--- src/rtl/pattern_timer.sv ---
// ============================================================================
// Module   : pattern_timer
// Purpose  : Loadable down-counter; done is high while the count sits at zero.
// Revision : 1.0 - initial release
// ============================================================================
`default_nettype none

module pattern_timer #(
    parameter int WIDTH = 4
) (
    input  logic             clk,
    input  logic             rst,
    input  logic             load,
    input  logic [WIDTH-1:0] value,
    output logic             done
);

    logic [WIDTH-1:0] r_count;

    always_ff @(posedge clk) begin
        if (rst) begin
            r_count <= '0;
        end else if (load) begin
            r_count <= value;
        end else if (r_count != '0) begin
            r_count <= r_count - 1'b1;
        end
    end

    assign done = (r_count == '0);

endmodule

`default_nettype wire

--- config.mk ---
export PLATFORM = ihp-sg13g2
export DESIGN_NAME = pattern_timer
export DESIGN_NICKNAME = d
export VERILOG_FILES = /design/src/rtl/pattern_timer.sv
export SDC_FILE = /design/constraint.sdc
export NUM_CORES = 1
export LEC_CHECK = 0
export BUFFER_PORTS_ARGS = -buffer_cell sg13g2_buf_2
export CORE_AREA = 30 30 93 96
export CTS_CLUSTER_SIZE = 6
export DETAILED_ROUTE_END_ITERATION = 8
export DIE_AREA = 0 0 123 126
export PLACE_DENSITY = 0.36
export REMOVE_ABC_BUFFERS = 1
export SYNTH_ARGS = -nofsm -noshare
export SYNTH_HDL_FRONTEND = slang
export SYNTH_SLANG_ARGS = --single-unit
--- constraint.sdc ---
create_clock -name clk -period 0.8 [get_ports clk]
set_input_delay 0 -clock clk [delete_from_list [all_inputs] [get_ports clk]]
set_output_delay 0 -clock clk [all_outputs]
set_load 0.05 [all_outputs]
==> impl_metrics.json, run 1 <==
{
  "status": "finished, final reports clean",
  "pwr-share-seq": 0.585,
  "n_tap_cell": 0,
  "grt_pass1_wl_um": 1350,
  "syn_to_final_growth_pct": 32.0,
  "cts-htree-levels": 1,
  "syn_area_um2": 414,
  "skew_ps": 0.688,
  "routed_wl_um": 956,
  "clk_pin_slew_ps": 30,
  "startpoint_type": "flip-flop",
  "fin_crit_ps": 737,
  "switching_share": 0.201,
  "pin_count": 8,
  "fin_setup_tns_ps": 0,
  "seq_area_frac_synth": 0.474,
  "criticalPathCategory": "reg2reg",
  "reg_top3": "r_count: 4 flops",
  "detail_route.iter0.violations": 8,
  "finalMaxSlewViolations": 0,
  "p_int_uw": 411,
  "syn_area_per_cell_um2": 16.5,
  "grt_start_max_net_pins": 8,
  "power.density_nw_per_um2": 943,
  "cts_tree": "done",
  "finalHoldViolCount": 0,
  "endpoint_kind": "flip-flop",
  "syn_inst": 25,
  "fill_cells": 307,
  "multi_input_area_um2": 194,
  "drive_above_1_share": 0.421,
  "crit_path_cell_trace": "nor4_2, or3_1, a21oi_2",
  "clock_path_buffers": 2,
  "max_stage_delay_ps": 220,
  "synth.distinct_cells": 16,
  "initial_core_util": 0.103,
  "clock_sinks": 4,
  "largest_reg_flops": 4,
  "root_buffer": "buf_2",
  "crit_path_max_fanout": 4,
  "power_switching_uw": 104,
  "hpwl_um": 756,
  "final_common_cell": "buf_2",
  "die_area_um2": 15500,
  "wl_per_cell_um": 25.2,
  "drc": 0,
  "hp-class": "in2reg",
  "ff_latch_area_um2": 201,
  "cts_resized": 0,
  "finalNetCount": 47,
  "die_x_um": 123,
  "fanout_violations": 0,
  "fmax_ghz": 1.36,
  "required_ps": 820,
  "fp.dieH_um": 126,
  "grt_pass1_vias": 208,
  "core_area_um2": 4010,
  "slowest_stage": "nor4_2",
  "drt_first_pass_iters": 2,
  "critPathArrivalTime_ps": 760,
  "fin_crit_sh": 0.921,
  "final_cell_mix": "9 x buf_2, 4 x tiehi, 3 x inv_1, 3 x dfrbpq_2",
  "grt_overflow": 0,
  "ir_worst_vdd_v": 0.00145,
  "power_frac_comb": 0.170,
  "gp_congestion": 0.482,
  "relSlewSlack": 0.918,
  "power.leakage_uw": 0.217,
  "postCtsSetupBuffers": 0,
  "track_usage": 0.00915,
  "holdBufCountCts": 0,
  "diodes": 0,
  "holdWs_ps": 9.62,
  "power_uw": 515,
  "yosysWarningCount": 1,
  "numCtsBuffers": 3,
  "finalSetupViolCount": 0,
  "ant_nets": 0,
  "clkPwrFrac": 0.246,
  "grt_antenna_before_repair": 0,
  "tightest_slew_ps": 207,
  "vias_per_cell": 5.08,
  "vias": 193,
  "portBuffers": 7,
  "rows": 17,
  "synth_seq_cells": 4,
  "top_register": "r_count",
  "insertion_delay_ps": 140,
  "drv_cap": 0
}
==> worst max-delay path, delay by kind of cell (launching register included) <==
family,cells,cell delay [ps]
flops,1,200
simple gates,2,360
compound gates,1,60
==> path summary, 6_finish.rpt <==
path                                  from          to  slack (ps)  cells past startpoint
worst min register to register  r_count[0]  r_count[0]         390                      2
worst min-delay path                   rst  r_count[1]          10                      2
worst max-delay path            r_count[1]  r_count[1]          60                      3
worst max register to register  r_count[1]  r_count[1]          60                      3
==> per-layer routing <==
layer / wire [um] / global-route usage
Metal2: 572 / 0.0239
Metal3: 384 / 0.0140
Metal4: 0 / 0
Metal5: 0 / 0
==> synthesized netlist by cell type <==
cell type	number	area share
xor2_1	1	0.035
a21oi_2	1	0.035
or3_2	1	0.035
a21oi_1	2	0.044
nor4_2	1	0.053
nand2_1	2	0.035
nor2b_1	1	0.022
o21ai_1	1	0.022
inv_1	3	0.039
mux2_1	1	0.044
or3_1	2	0.061
nand2b_1	1	0.022
a22oi_1	1	0.026
tiehi	1	0.018
dfrbpq_1	4	0.47
nor2_1	2	0.035
==> logic make-up (layout without fill, tap and decap cells) <==
| group | after synthesis | after routing | synth area share |
|---|---|---|---|
| simple gates | 10 | 10 | 0.263 |
| compound gates | 5 | 5 | 0.127 |
| flops | 4 | 4 | 0.474 |
| buf+inv | 3 | 13 | 0.0395 |
| other cells | 1 | 4 | 0.0175 |
| xor+xnor | 1 | 1 | 0.0351 |
| mux | 1 | 1 | 0.0439 |
==> area by class of cell <==
| cell class | count | share of cell area |
|---|---|---|
| tie cells | 4 | 0.0532 |
| repair buffers | 7 | 0.143 |
| multi-input cells | 17 | 0.355 |
| clock buffers | 3 | 0.0498 |
| inverters | 3 | 0.0299 |
| flip-flops and latches | 4 | 0.369 |
==> metrics by stage <==
step	utilization	instance area, um2	instances	setup WS [ps]
2_1_floorplan	-	435	28	-219
3_3_place_gp	0.124	499	35	90.7
3_5_place_dp	0.124	499	35	86.6
4_1_cts	0.131	526	38	45.5
5_1_grt	0.136	546	38	-0.366
6_report	0.136	546	38	62.9
==> power groups by stage <==
stage / clock network [uW] / logic (uW) / registers, uW
2_1_floorplan: 0 / 52.0 / 297
3_3_place_gp: 0 / 77.5 / 299
3_5_place_dp: 0 / 76.6 / 300
4_1_cts: 129 / 77.0 / 298
5_1_grt: 146 / 95.3 / 303
6_report: 127 / 87.3 / 301
No activity file was read; power rests on OpenSTA's default activity.
==> inputs of run 2 (changes only) <==
--- a/config.mk
+++ b/config.mk
@@ -10,6 +10,7 @@
 export CTS_CLUSTER_SIZE = 6
 export DETAILED_ROUTE_END_ITERATION = 8
 export DIE_AREA = 0 0 123 126
+export GPL_TIMING_DRIVEN = 0
 export PLACE_DENSITY = 0.36
 export REMOVE_ABC_BUFFERS = 1
 export SYNTH_ARGS = -nofsm -noshare
==> run 2 against run 1 <==
Die area unchanged. Maximum frequency decreased by 0.14%. Global-route usage increased by 0.097 points. Via count increased by 3.6%. Sequential share of layout area decreased by 1.7 points. Design area increased by 2.0%. Cell count increased by 2.6%. Total power increased by 0.23%. Critical path depth unchanged. Register-to-register slack about the same. Routed wire length decreased by 3.2%. Clock power about the same. Largest power group unchanged. Highest routed layer is now Metal4.
==> impl_metrics.json, run 2 (synthesized netlist as in run 1, its figures left out) <==
{
  "top_register": "r_count",
  "finalNetCount": 48,
  "clock_path_buffers": 2,
  "fmax_ghz": 1.35,
  "final_cell_mix": "9 x buf_2, 4 x dfrbpq_1, 4 x tiehi",
  "largest_reg_flops": 4,
  "fin_crit_ps": 738,
  "dr_wl_metal4_um": 2,
  "wl_metal3_um": 404,
  "criticalPathCategory": "reg2reg",
  "wl_per_cell_um": 23.7,
  "startpoint_type": "flip-flop",
  "detail_route.iter0.violations": 7,
  "portBuffers": 7,
  "max_stage_delay_ps": 230,
  "grt_pass1_vias": 219,
  "slowest_stage": "nor4_2",
  "required_ps": 820,
  "vias": 200,
  "insertion_delay_ps": 140,
  "hpwl_um": 742,
  "track_usage": 0.0101,
  "core_area_um2": 4010,
  "grt_antenna_before_repair": 0,
  "n_tap_cell": 0,
  "final_common_cell": "buf_2",
  "rsz0062_at_grt": "yes",
  "routed_wl_um": 925,
  "wl_metal2_um": 517,
  "rows": 17,
  "clock_sinks": 4,
  "grt_pass1_wl_um": 1430,
  "status": "finished, final reports clean",
  "drc": 0,
  "critPathArrivalTime_ps": 760,
  "tightest_slew_ps": 209,
  "fin_crit_sh": 0.923,
  "clk_pin_slew_ps": 30,
  "ant_nets": 0,
  "grt_start_max_net_pins": 8,
  "ir_worst_vdd_v": 0.00270,
  "skew_ps": 1.48,
  "diodes": 0,
  "finalMaxSlewViolations": 0,
  "cts_tree": "done",
  "power.leakage_uw": 0.215,
  "numCtsBuffers": 3,
  "die_x_um": 123,
  "drv_cap": 0,
  "relSlewSlack": 0.917,
  "grt_overflow": 0,
  "finalHoldViolCount": 0,
  "vias_per_cell": 5.13,
  "syn_to_final_growth_pct": 34.6,
  "finalSetupViolCount": 0,
  "crit_path_cell_trace": "nor4_2, or3_1, a21oi_2",
  "hp-class": "in2reg",
  "endpoint_kind": "flip-flop",
  "crit_path_max_fanout": 4,
  "fin_setup_tns_ps": 0,
  "drive_above_1_share": 0.333,
  "die_area_um2": 15500,
  "finalInstanceArea_um2": 557,
  "drt_first_pass_iters": 3,
  "gp_congestion": 0.481,
  "reg_top3": "r_count: 4 flops",
  "power.density_nw_per_um2": 926,
  "pin_count": 8,
  "initial_core_util": 0.103,
  "root_buffer": "buf_2",
  "cts-htree-levels": 1,
  "fp.dieH_um": 126,
  "power_uw": 516,
  "fanout_violations": 0,
  "placed_area_um2": 499
}
[run 2: cell types whose count changed in the layout (fill, tap and decap cells not counted), sizes merged]
cell	previous run	this run
dlygate4sd3	0	1
[run 2: worst paths after layout]
path,start,endpoint,slack [ps],cells after the start
setup / recovery,r_count[2],r_count[1],60,3
setup reg to reg,r_count[2],r_count[1],60,3
hold reg to reg,r_count[3],r_count[3],410,3
hold / removal,value[1],r_count[1],40,3
[run 2: what timing repair did]
| item | CTS | global route |
|---|---|---|
| hold endpoints to repair | 0 | 1 |
| hold buffers | 0 | 1 |
| endpoints found under the setup margin | 0 | 1 |
| setup buffers | 0 | 0 |
| resized for setup | 0 | 2 |
[run 2: layer usage]
metal,part of all wire,GRT usage
Metal2,0.56,0.0269
Metal3,0.44,0.0151
Metal5,0,0
Metal4,0.0022,0
[run 2: through the flow]
step | setup slack, ps | hold slack [ps] | utilization | instances
6_report | 61.8 | 35.7 | 0.139 | 39
5_1_grt | -1.91 | 28.3 | 0.139 | 39
4_1_cts | 40.0 | 2.58 | 0.131 | 38
3_5_place_dp | 88.1 | 152 | 0.124 | 35
3_3_place_gp | 85.4 | 156 | 0.124 | 35
2_1_floorplan | -219 | 49.9 | - | 28
[run 2: area by class of cell]
cell class	count	area, um2
Inverter	3	16.3
Sequential cell	4	196
Timing Repair Buffer	8	94.3
Multi-Input combinational cell	17	194
Clock buffer	3	27.2
Fill cell	311	3450
Tie cell	4	29.0
[run 2: worst max-delay path, delay by kind of cell, from the launching register on]
kind,cells,cell delay (ps)
and+or+nand+nor,2,370
DFF,1,200
AOI/OAI and AO/OA,1,50
[run 2: power by group]
group	switching (uW)	internal, uW
logic	40.3	49.6
clock network	55.7	73.2
registers	9.94	287
